[src/rtl/read_fifo_fwft.sv]
`default_nettype none
// ============================================================================
// Module   : read_fifo_fwft
// Brief    : Read-side pointer/flag controller of an asynchronous FIFO with a
//            first-word-fall-through output stage (main + skid register) and
//            a valid/ready consumer handshake. Runs entirely in clk_r.
// Revision : 1.0 - initial release
// ============================================================================
module read_fifo_fwft #(
    parameter int unsigned fifo_addr_size        = 5,  // RAM address width A
    parameter int unsigned data_size             = 8,  // data word width D
    parameter int unsigned almost_empty_full_gap = 3   // almost_empty threshold
) (
    input  logic                      clk_r,
    input  logic                      rst_r,
    input  logic [fifo_addr_size:0]   waddr_gray_sync,
    output logic [fifo_addr_size:0]   raddr_gray,
    output logic [fifo_addr_size-1:0] r_addr,
    output logic                      mem_rd_en,
    input  logic [data_size-1:0]      r_data,
    output logic [data_size-1:0]      dout,
    output logic                      dout_valid,
    input  logic                      dout_ready,
    output logic                      empty,
    output logic                      almost_empty,
    output logic [fifo_addr_size:0]   rd_level
);

    // Pointers carry one extra wrap bit so that full (level 2^A) and empty
    // (level 0) are distinguishable.
    localparam int unsigned c_PTR_W = fifo_addr_size + 1;
    localparam logic [c_PTR_W-1:0] c_GAP = c_PTR_W'(almost_empty_full_gap);
    localparam logic [c_PTR_W-1:0] c_ONE = c_PTR_W'(1);

    // ------------------------------------------------------------------------
    // Pointer and flag state
    // ------------------------------------------------------------------------
    logic [c_PTR_W-1:0]   w_ptr_bin;       // write pointer, binary, read domain
    logic [c_PTR_W-1:0]   r_ptr_bin;       // read pointer, binary
    logic [c_PTR_W-1:0]   w_ptr_next;      // read pointer after one fetch
    logic [c_PTR_W-1:0]   r_raddr_gray;    // read pointer, Gray, exported
    logic [c_PTR_W-1:0]   w_level;         // RAM-resident unfetched entries
    logic                 w_empty;

    // ------------------------------------------------------------------------
    // Output stage state
    // ------------------------------------------------------------------------
    logic [data_size-1:0] r_dout;          // head-of-FIFO word
    logic                 r_dout_valid;
    logic [data_size-1:0] r_skid_data;     // second word, waits behind r_dout
    logic                 r_skid_valid;
    logic                 r_pend;          // RAM read issued last cycle
    logic                 w_pop;           // consumer takes r_dout this cycle
    logic [1:0]           w_occ;           // words held or in flight
    logic [1:0]           w_occ_after_pop; // room check for a new fetch
    logic                 w_fetch;         // issue a RAM read this cycle

    // Gray-to-binary: each binary bit is the XOR of all Gray bits at or above it.
    always_comb begin
        w_ptr_bin = '0;
        for (int i = 0; i < c_PTR_W; i++) begin
            w_ptr_bin[i] = ^(waddr_gray_sync >> i);
        end
    end

    // Level and flags follow directly from the two binary pointers; the
    // subtraction wraps naturally in c_PTR_W bits.
    always_comb begin
        w_level    = w_ptr_bin - r_ptr_bin;
        w_empty    = (w_level == '0);
        w_ptr_next = r_ptr_bin + c_ONE;
    end

    // Occupancy bookkeeping: a new fetch is allowed only when, after this
    // cycle's pop, fewer than two words are held or in flight, so the stage
    // never needs more than dout + skid to absorb the returning data.
    always_comb begin
        w_pop           = r_dout_valid & dout_ready;
        w_occ           = {1'b0, r_dout_valid} + {1'b0, r_skid_valid} + {1'b0, r_pend};
        w_occ_after_pop = w_occ - {1'b0, w_pop};
        w_fetch         = !w_empty && (w_occ_after_pop < 2'd2);
    end

    // Read pointer and its Gray image advance together on every fetch, so the
    // exported Gray value changes by exactly one bit per increment.
    always_ff @(posedge clk_r) begin
        if (rst_r) begin
            r_ptr_bin    <= '0;
            r_raddr_gray <= '0;
        end else if (w_fetch) begin
            r_ptr_bin    <= w_ptr_next;
            r_raddr_gray <= w_ptr_next ^ (w_ptr_next >> 1);
        end
    end

    // Output stage: returning RAM data goes to dout when dout will be free
    // and nothing waits in skid, otherwise to skid; on a pop the skid word
    // moves forward first, which keeps fetch order equal to output order.
    always_ff @(posedge clk_r) begin
        if (rst_r) begin
            r_dout       <= '0;
            r_dout_valid <= 1'b0;
            r_skid_data  <= '0;
            r_skid_valid <= 1'b0;
            r_pend       <= 1'b0;
        end else begin
            r_pend <= w_fetch;
            if (w_pop) begin
                if (r_skid_valid) begin
                    r_dout       <= r_skid_data;
                    r_dout_valid <= 1'b1;
                    r_skid_valid <= r_pend;
                    if (r_pend) begin
                        r_skid_data <= r_data;
                    end
                end else if (r_pend) begin
                    r_dout       <= r_data;
                    r_dout_valid <= 1'b1;
                end else begin
                    r_dout_valid <= 1'b0;
                end
            end else if (r_pend) begin
                if (!r_dout_valid) begin
                    r_dout       <= r_data;
                    r_dout_valid <= 1'b1;
                end else begin
                    r_skid_data  <= r_data;
                    r_skid_valid <= 1'b1;
                end
            end
        end
    end

    // Port mapping; the RAM read strobe is deliberately not gated by reset,
    // since reset clears r_pend and any data returned is ignored.
    always_comb begin
        raddr_gray   = r_raddr_gray;
        r_addr       = r_ptr_bin[fifo_addr_size-1:0];
        mem_rd_en    = w_fetch;
        dout         = r_dout;
        dout_valid   = r_dout_valid;
        empty        = w_empty;
        almost_empty = (w_level < c_GAP);
        rd_level     = w_level;
    end

endmodule
`default_nettype wire

[config.mk]
export PLATFORM = asap7
export DESIGN_NAME = read_fifo_fwft
export DESIGN_NICKNAME = d
export VERILOG_FILES = /design/src/rtl/read_fifo_fwft.sv
export SDC_FILE = /design/constraint.sdc
export NUM_CORES = 1
export LEC_CHECK = 0
export BUFFER_PORTS_ARGS = -buffer_cell BUFx2_ASAP7_75t_R
export CAP_MARGIN = 5
export CORE_UTILIZATION = 50
export CORNER = TC
export DETAILED_ROUTE_END_ITERATION = 16
export PLACE_DENSITY = 0.78
export REMOVE_ABC_BUFFERS = 1
export SLEW_MARGIN = 25
export SYNTH_ARGS = -nofsm -noshare
export SYNTH_HDL_FRONTEND = slang
export SYNTH_SLANG_ARGS = --single-unit
[constraint.sdc]
# times in ps, capacitances in fF
create_clock -name clk_r -period 470 [get_ports clk_r]
set_input_delay 23.5 -clock clk_r [delete_from_list [all_inputs] [get_ports clk_r]]
set_output_delay 23.5 -clock clk_r [all_outputs]
set_load 5 [all_outputs]
After elaboration in Yosys (flattened, before gate mapping):

Index checks and enable logic that the tools add are counted.

* register bits: 31
* bits of input ports: 17
* output and inout bits: 29

* reduce and logical (&&, ||, !) cells: 15
* magnitude comparators: 2
* equal/unequal tests: 2
* add/subtract/negate cells: 5
* bitwise logic cells: 2
* mux-type cells: 17

Operators with widths (count)
* two-way mux 8 bit: 9
* XOR reduction 6 bit: 6
* two-way mux 1 bit: 8
* adder 6 x 1 -> 6 bit (second input constant): 1
* logical NOT 6 bit: 1
* < comparator 6 x 2 -> 1 bit (second input constant): 1
* AND reduction 3 bit: 2
* nonzero test 2 bit: 3
* subtractor 6 bit: 1
* bitwise XOR 6 x 5 -> 6 bit: 1
* adder 1 x 1 -> 2 bit: 1
* adder 2 x 1 -> 2 bit: 1
* < comparator 2 bit (second input constant): 1
* != test 2 x 1 -> 1 bit (second input constant): 1
* != test 2 bit (second input constant): 1
* AND reduction 2 bit: 1
* subtractor 2 x 1 -> 2 bit: 1
* bitwise AND 1 bit: 1
* logical AND 1 bit: 1
* logical NOT 1 bit: 1

Logic depth before layout (Yosys ltp):

Gate-level depths: netlist of the first run.

* depth after elaboration: 5
* gate-level depth with buffers: 16
* gate-level depth less buffers: 15

Worst setup path after synthesis of the first run:

OpenSTA, ideal clock, no wires.

* kind: input to register
* start point: input waddr_gray_sync[5]
* end point: register r_raddr_gray[1], in the netlist raddr_gray[1]
* data required time: 450.6 ps
* stages: 15
* path buffers: 1
* path slack: -54.7 ps
* library setup time: 19.4 ps
* arrival: 505.3 ps
* cells stage by stage: XNOR2x1 > XNOR2x2 > XNOR2x2 > XOR2x2 > AND2x2 > FAx1 > AO22x1 > AO21x1 > NAND2x1 > XNOR2x2 > OR5x1 > OAI21x1 > BUFx3 > OA21x2 > OA21x2

* word-level cells in the longest chain between the ends: 5
* elaborated cells between the ends (all ways): 10
* those cells by class: 1 x add/sub; 9 x reduce/logical

Ends and longest elaborated chain
* start: declaration: RTL line 16 `input logic [fifo_addr_size:0] waddr_gray_sync,`
* XOR reduction 6 bit: RTL line 62 `w_ptr_bin[i] = ^(waddr_gray_sync >> i);`
* subtractor 6 bit *: RTL line 69 `w_level = w_ptr_bin - r_ptr_bin;`
* via rd_level[4]: RTL line 26 `output logic [fifo_addr_size:0] rd_level`
* logical NOT 6 bit *: RTL line 70 `w_empty = (w_level == '0);`
* logical NOT 1 bit *: RTL line 81 `w_fetch = !w_empty && (w_occ_after_pop < 2'd2);`
* logical AND 1 bit *: RTL line 81
* end signal: assignment: RTL line 92 `r_raddr_gray <= w_ptr_next ^ (w_ptr_next >> 1);`
* end: declaration: RTL line 41 `logic [c_PTR_W-1:0] r_raddr_gray;`

The timed path passes the listed nets; every way through them passes the cells marked *.
A chain may end at the register's enable or synchronous reset.

Worst setup path in the final report of the first run:

* start point: input waddr_gray_sync[5]
* end point: output empty

* word-level cells in the longest chain between the ends: 3
* elaborated cells between the ends (all ways): 8
* those cells by class: 1 x add/sub; 7 x reduce/logical

Ends and longest elaborated chain
* XOR reduction 6 bit: RTL line 62
* subtractor 6 bit *: RTL line 69
* logical NOT 6 bit *: RTL line 70
* end: declaration: RTL line 24 `output logic empty,`

Every way passes the cells marked *; elsewhere a longest branch is shown, timed or not.

==> out/results.ini, run 1 <==
[clock_network]
clkTransAtPathRegs_ps = 27
cts_tree = built
cts.htree.levels = 2
cts.sinks = 30
clockBufferDepth = 2
cts-root-buf = BUFx2
cts_made_buffers = 5
clk_latency_ps = 49

[floorplanning]
initial_core_util_pct = 51.1
rows = 27
dieArea_um2 = 88.3
core_area_um2 = 53.5
die_h_um = 9.40
die_width_um = 9.40
io_pins = 46

[global_route]
gr-total-overflow = 0
grt_pass1_wl_um = 799
grt_max_degree = 20
grt_use_total_pct = 7.01
grt_pass1_vias = 1929

[hold_path]
min_path_cells = 2
min_from = r_data[1]
worst_hold_path_type = in2reg
min_to = r_skid_data[1]

[critical_path]
critPathKind = in2out
r2r-start = r_ptr_bin[0]
r2r_cells = 12
r2r_setup_slack_ps = 31
rr_endpoint = r_ptr_bin[4]
crit_path_end_kind = output port
arrival_ps = 439
path_max_fanout = 3
cp.required_ps = 447
startpoint_type = input pin
crit_start = waddr_gray_sync[5]

[timing]
rsz0062_at_grt = yes
fin_setup_tns_ps = 0
max_freq_ghz = 2.16
finalSetupViolCount = 0
drv_slew = 0
period_minus_slack_ps = 463
tightest_slew_ps = 132
period_share_pct = 98.5
slew_headroom_pct = 58.8
fin_ws_ps = 7.13
hold_viol_final = 0
clock_skew_ps = 3.34

[placement]
gp_congestion = 0.503
dp_slack_ps = -31.2
io_buffers = 45
dp_hpwl_um = 379
dp.cells = 312

[yosys]
ys_warn_count = 1
synth-seq-cells = 30
synth_top_area_share_pct = 32.0
synth_cell_types = 31
netlist_instances = 212
yosysSeqAreaShare_pct = 32.0
avgSynthCellArea_um2 = 0.129
syn_area_um2 = 27.4
yosys.area.top_type = DFFHQNx1
ys_top_cells_by_area = DFFHQNx1, OA211x2, XNOR2x2

[layout]
drive_above_1_share_pct = 54.3
syn_to_final_growth_pct = 23.6
fin_cells = 323
layout_commonest_cell = BUFx2
fin_nets = 287
final.fill_count = 308
antenna_cells = 0
mostFrequentLayoutCells = BUFx2, DFFHQNx1, INVx1, NAND2x1, OA211x2

[flow_run]
drv_cap = 0

[status]
status = finished, final reports clean

[power]
leakage_nw = 30.5
ir_drop_v = 0.00164
power.total_mw = 0.240
power_density_mw_per_mm2 = 7080

[routing]
vias = 2056
wl_per_cell_um = 1.51
vias_per_cell = 6.37
drc = 0
drt_iter0_drc = 33
ant_nets = 0
drt-total-wl_um = 489
dr.pass1.iters = 2

## synthesized netlist by cell type (all sizes together)
cell / instances
AOI211: 10
OA21: 17
FA: 1
OR4: 1
DFFHQN: 30
AO21: 8
AND5: 1
AND2: 9
OR2: 5
NOR2: 6
BUF: 12
XOR2: 4
AOI21: 4
AOI22: 1
OR3: 3
INV: 29
MAJ: 2
NAND2: 22
OAI21: 4
OR5: 1
OA31: 1
OA211: 20
XNOR2: 16
AO22: 1
AND3: 3
NOR3: 1
## what timing repair did
action / CTS / global route
pin swaps: 12 / 1
gates resized for setup: 5 / 9
hold endpoints to repair: 0 / 0
hold buffers: 0 / 0
endpoints found under the setup margin: 3 / 2
setup buffers: 2 / 2
## area by class of cell
cell class	instances	area, µm²	area share, %
Inverter	29	1.33	3.92
Sequential cell	30	8.76	25.9
Multi-Input combinational cell	141	16.4	48.5
Timing Repair Buffer	62	5.23	15.5
Tap cell	54	1.57	4.66
Clock buffer	7	0.510	1.51
## per-stage QoR
| step | utilization (%) | hold WS [ps] | cell area [µm²] |
|---|---|---|---|
| 3_5_place_dp | 60.6 | 57.8 | 32.5 |
| 6_report | 63.2 | 5.51 | 33.8 |
| 2_1_floorplan | - | 18.2 | 26.4 |
| 3_3_place_gp | 60.6 | 58.1 | 32.5 |
| 4_1_cts | 62.1 | 4.39 | 33.3 |
| 5_1_grt | 63.2 | 2.69 | 33.8 |
## power breakdown
group / total, mW / internal, mW / switching [mW] / leakage, nW
sequential: 0.0911 / 0.0859 / 0.00523 / 6.77
clock: 0.0384 / 0.0150 / 0.0235 / 0.477
combinational: 0.110 / 0.0507 / 0.0593 / 23.3
## sequential cells by signal (all words and copies together), names as in the netlist
register      cells
dout_valid        1
dout              8
raddr_gray        5
r_skid_valid      1
r_pend            1
r_ptr_bin         6
r_skid_data       8
## layer usage
layer  up-vias  wire, µm  part of all wire, %  global-route usage (%)
M7           -         0                    0                       0
M6           0         0                    0                       0
M5           2        31                  6.3                    3.26
M4          41        37                  7.6                    2.10
M3         112       230                   47                    13.9
M2        1082       190                   39                    14.9
M1         819         -                    -                       -
## cell families after synthesis
kind of cell,after synthesis,synth area share (%)
AOI/OAI and AO/OA,66,29.0
xor gates and xnor gates,20,11.8
adders and majority gates,3,1.70
buffers and inverters,41,8.26
DFF,30,32.0
and+or+nand+nor,52,17.2
## how the worst max path moves through the flow
stage                    to  depth (start not counted)  slack [ps]
2_1_floorplan  r_ptr_bin[2]                         15         -97
6_report              empty                         16           7
3_3_place_gp   r_ptr_bin[4]                         16         -21
4_1_cts               empty                         16         0.7
3_5_place_dp   r_ptr_bin[4]                         16         -31
5_1_grt               empty                         16          -4
## critical path: stages
cell and delay, ps:
BUFx12f 13, XNOR2x1 21, XNOR2x2 33, XNOR2x2 37, XOR2x2 34, AND2x4 19, FAx1 22, OR2x2 31
MAJx2 29, NAND2x1 14, XNOR2x2 37, OR5x1 45, BUFx3 24, OR2x2 22, INVx1 8, BUFx3 22
No activity file was read; power rests on OpenSTA's default activity.
==> run 2, diff against run 1 <==
REMOVE_ABC_BUFFERS = not set   (was 1)
SETUP_SLACK_MARGIN = 20.0   (was not set)
==> run 2 against run 1 <==
- sequential power about the same
- via count increased by 0.78%
- worst hold slack got worse by 2.9 ps
- clock power increased by 47%
- critical path depth unchanged
- register-to-register slack got worse by 5 ps
- worst setup slack improved by 5.2 ps
- routed wire length increased by 3.3%
- critical path type unchanged
- combinational power about the same
- die area unchanged
==> out/results.ini, run 2 (synthesized netlist as in run 1, its figures left out) <==
[status]
status = finished, final reports clean

[hold_path]
worst_hold_path_type = in2reg
min_path_cells = 3

[routing]
wl_per_cell_um = 1.52
drt_iter0_drc = 57
vias = 2072
ant_nets = 0
dr.pass1.iters = 2
drc = 0
vias_per_cell = 6.24
drt-total-wl_um = 505

[global_route]
grt_use_total_pct = 7.45
grt_pass1_wl_um = 856
grt_max_degree = 20
grt_pass1_vias = 1965
gr-total-overflow = 0

[timing]
hold_ws_ps = 2.59
period_share_pct = 97.4
slew_headroom_pct = 58.8
fin_ws_ps = 12.3
drv_slew = 0
finalSetupViolCount = 0
rsz0062_at_grt = yes
clock_skew_ps = 5.30
max_freq_ghz = 2.19
tightest_slew_ps = 132
period_minus_slack_ps = 458
hold_viol_final = 0

[layout]
fin_cells = 332
syn_to_final_growth_pct = 27.6
fin_util_pct = 65.3
layout_commonest_cell = BUFx2
final.fill_count = 310
stdcell_area_um2 = 34.9
fin_nets = 295
mostFrequentLayoutCells = BUFx2, DFFHQNx1, INVx1, NAND2x1, OA211x2
drive_above_1_share_pct = 56.1
antenna_cells = 0

[floorplanning]
core_area_um2 = 53.5
die_width_um = 9.40
dieArea_um2 = 88.3
die_h_um = 9.40
initial_core_util_pct = 51.1
io_pins = 46
rows = 27

[placement]
dp_hpwl_um = 385
gp_congestion = 0.519
place_area_um2 = 32.7
dp.cells = 313
io_buffers = 45
dp_slack_ps = -17.4

[critical_path]
arrival_ps = 434
slowest_delay_ps = 44
critPathMostFrequentCell = XNOR2x2
cp.required_ps = 447
path_max_fanout = 3
crit_chain = BUFx12f > XNOR2x1 > XNOR2x2 > XNOR2x2 > XOR2x2 > AND2x4 > FAx1 > OR2x2 > MAJx2 > NAND2x1 > XNOR2x2 > OR5x1 > BUFx3 > OR2x2 > INVx3 > BUFx6f
crit_slowest_cell = OR5x1
crit_path_end_kind = output port
critPathKind = in2out
startpoint_type = input pin
r2r_cells = 12

[clock_network]
clk_latency_ps = 51
clkTransAtPathRegs_ps = 29
cts-root-buf = BUFx2
cts.sinks = 30
clockBufferDepth = 2
cts_tree = built
cts.htree.levels = 2
cts_made_buffers = 5

[yosys]
synth_fp_nets = 230

[flow_run]
drv_cap = 0

[power]
power_density_mw_per_mm2 = 7480
ir_drop_v = 0.00183
leakage_nw = 32.5

run 2: cell types whose count changed in the layout (fill, tap and decap cells not counted), sizes merged:
cell,previous run,this run
BUF,69,77
INV,29,30
run 2: worst paths after layout:
check                               endpoint          startpoint  slack (ps)
worst max register to register  r_ptr_bin[4]        r_ptr_bin[1]          26
worst min-delay path            r_skid_valid          dout_ready           3
worst min register to register       dout[7]             dout[7]          58
worst max-delay path                   empty  waddr_gray_sync[5]          12
run 2: power by group:
group	internal, mW	total, mW	leakage, nW	switching [mW]
Clock	0.0294	0.0564	1.03	0.0270
Sequential	0.0859	0.0914	6.82	0.00553
Combinational	0.0534	0.113	24.7	0.0599
Total	0.169	0.261	32.5	0.0924
run 2: layer usage:
metal	global-route usage, %	wire length (µm)	vias up
M7	0	0	-
M6	0	0	0
M5	2.68	21	0
M4	3.12	43	36
M3	14.7	240	115
M2	15.9	198	1086
M1	-	-	835
run 2: layout make-up:
type	count	area, µm²	share of cell area (%)
clock inverter	1	0.0729	0.209
inverter	29	1.33	3.80
sequential	30	8.78	25.1
multi-input combinational	141	16.5	47.2
clock buffer	7	0.773	2.21
tap	54	1.57	4.51
timing repair buffer	70	5.93	17.0
run 2: critical path, delay by kind of cell:
| kind | cells | cell delay (ps) |
|---|---|---|
| xor+xnor | 5 | 163 |
| fa+ha+maj | 2 | 50 |
| buf+inv | 4 | 62 |
| simple gates | 5 | 133 |
run 2: timing repair:
| action | in CTS | in global routing |
|---|---|---|
| hold buffers | 0 | 5 |
| gates resized for setup | 15 | 3 |
| setup buffers | 5 | 1 |
| endpoints found under the setup margin | 3 | 14 |
| pin swaps | 12 | 13 |
| endpoints found under the hold margin | 0 | 5 |
run 2: per-stage QoR:
stage,setup TNS [ps],power (mW)
CTS,0,0.260
detailed placement,-126,0.202
finish,0,0.261
floorplan,-414,0.176
global placement,-39.8,0.202
global route,0,0.269
==> run 3, diff against run 2 <==
ABC_AREA = 1   (was not set)
CORE_UTILIZATION = 51   (was 50)
==> run 3 against run 2 <==
- final cell count grew 23%
- worst setup slack gained 28 ps
- global-route usage grew 0.090 points
- core utilization shrank 3.1 points
- register-to-register slack gained 94 ps
- die area grew 15%
- fmax grew 6.4%
- combinational power grew 44%
- critical endpoint is now mem_rd_en
- largest cell class unchanged
- highest routed layer unchanged
==> out/results.ini, run 3 <==
[critical_path]
crit_path_end_kind = output port
path_max_fanout = 11
startpoint_type = input pin
cp.required_ps = 447
r2r_cells = 13
arrival_ps = 407
critPathKind = in2out

[clock_network]
clk_latency_ps = 50
clkTransAtPathRegs_ps = 29
cts_made_buffers = 5
cts_tree = built
clockBufferDepth = 2
cts-root-buf = BUFx2
cts.sinks = 30
cts.htree.levels = 2

[routing]
drt-total-wl_um = 592
wl_m3_um = 272
drc = 0
m2_length_um = 238
vias_per_cell = 6.05
vias = 2482
wl_per_cell_um = 1.44
drt_iter0_drc = 22
wl_m4_um = 47
dr.pass1.iters = 2
ant_nets = 0

[timing]
clock_skew_ps = 4.77
slew_headroom_pct = 52.2
hold_viol_final = 0
tightest_slew_ps = 153
fin_setup_tns_ps = 0
rsz0062_at_grt = no
drv_slew = 0
period_share_pct = 91.5
max_freq_ghz = 2.33
finalSetupViolCount = 0
period_minus_slack_ps = 430

[power]
leakage_nw = 32.2
power_density_mw_per_mm2 = 7670
ir_drop_v = 0.00156

[global_route]
grt_pass1_vias = 2301
grt_use_total_pct = 7.54
grt_pass1_wl_um = 986
grt_max_degree = 30
gr-total-overflow = 0

[layout]
antenna_cells = 0
mostFrequentLayoutCells = BUFx2, INVx1, NOR2x1, OAI21x1, DFFHQNx1
layout_commonest_cell = BUFx2
drive_above_1_share_pct = 35.2
final.fill_count = 377
syn_to_final_growth_pct = 17.3
fin_cells = 410
fin_nets = 369

[floorplanning]
die_h_um = 10.1
initial_core_util_pct = 53.0
io_pins = 46
die_width_um = 10.1
core_area_um2 = 63.0
rows = 29
dieArea_um2 = 102

[hold_path]
min_path_cells = 4
worst_hold_path_type = in2reg

[yosys]
avgSynthCellArea_um2 = 0.111
synth_cell_types = 21
netlist_instances = 302
synth-seq-cells = 30
ys_top_cells_by_area = DFFHQNx1, NOR2x1, OAI21x1
yosys.area.top_type = DFFHQNx1
synthFlopType = DFFHQNx1
synth_fp_nets = 320
yosysMostFrequentCell = INVx1
synthTopCellsByCount = INVx1, NOR2x1, DFFHQNx1, OAI21x1, NAND2x1
async_flop_share_pct = 0
syn_area_um2 = 33.4
ys_warn_count = 1
synth_top_area_share_pct = 26.2
yosysSeqAreaShare_pct = 26.2

[status]
status = finished, final reports clean

[placement]
gp_congestion = 0.546
io_buffers = 45
dp_hpwl_um = 470
dp.cells = 396

[flow_run]
drv_cap = 0

run 3: cell count changes after synthesis, moves of 4 or more:
cell	before	now
NOR2x1	6	52
OA21x2	17	2
OR3x1	3	8
OAI21x1	4	30
XNOR2x2	14	4
AND2x2	9	17
INVx1	27	53
AOI21x1	4	22
AOI211x1	10	0
XOR2x2	4	10
INVx2	2	6
OR2x2	5	0
run 3: path summary, 6_finish.rpt:
path,startpoint,slack (ps),end
worst min register to register,raddr_gray[4],67,raddr_gray[4]
worst max-delay path,waddr_gray_sync[5],40,mem_rd_en
worst min-delay path,rst_r,14,r_pend
worst max register to register,r_ptr_bin[1],120,r_ptr_bin[0]
run 3: what timing repair did:
| item | CTS | global route |
|---|---|---|
| endpoints found under the hold margin | 1 | 0 |
| pin swaps | 0 | 4 |
| hold buffers | 2 | 0 |
| gates cloned | 0 | 0 |
| gates resized for setup | 2 | 3 |
| setup buffers | 0 | 2 |
| setup endpoints to repair | 1 | 2 |
run 3: cell families (layout without fill, tap and decap cells):
group	Yosys count	count (layout)	share of synthesized area, %
AOI/OAI and AO/OA	79	79	27.2
xor gates and xnor gates	14	14	6.72
adders and majority gates	1	1	0.611
buffers and inverters	70	120	10.7
DFF	30	30	26.2
and+or+nand+nor	108	108	28.5
run 3: report_power, final:
group,total [mW],internal [mW],switching [mW]
combinational,0.163,0.0615,0.101
clock,0.0413,0.0158,0.0255
sequential,0.0964,0.0899,0.00647
run 3: stage by stage:
stage	util (%)	hold slack, ps	power (mW)	setup WS [ps]	cell area [µm²]
floorplan	-	20.9	0.232	54.9	33.4
global placement	59.9	41.5	0.260	29.8	37.7
detailed placement	59.9	41.8	0.261	17.6	37.7
CTS	61.2	12.6	0.301	23.4	38.6
global route	62.2	11.1	0.311	20.3	39.2
finish	62.2	13.8	0.301	40.0	39.2
run 3: final cells by class:
cell class              instances  area [µm²]  area share [%]
well taps                      58        1.69            4.32
clock buffers                   7       0.510            1.30
multi-input cells             202        21.3            54.3
flip-flops and latches         30        8.75            22.3
repair buffers                 53        4.18            10.7
inverters                      59        2.68            6.85
clock inverters                 1      0.0729           0.186
run 3: critical path, cell delays in order:
cell     delay, ps
BUFx2           23
XOR2x2          50
NOR2x2          22
OAI21x1         23
AOI21x1         21
INVx2           14
AOI21x1         18
FAx1            37
AO211x2         37
NAND2x1         12
XNOR2x2         32
AOI21x1         15
AOI21x1         17
BUFx6f          26
BUFx2           31
run 3: metal layers:
layer	up-vias	share of wire (%)	track usage [%]
M7	-	0	0
M6	0	0	0
M5	0	5.6	3.00
M4	36	7.9	2.88
M3	108	46	14.4
M2	1297	40	16.6
M1	1041	-	-
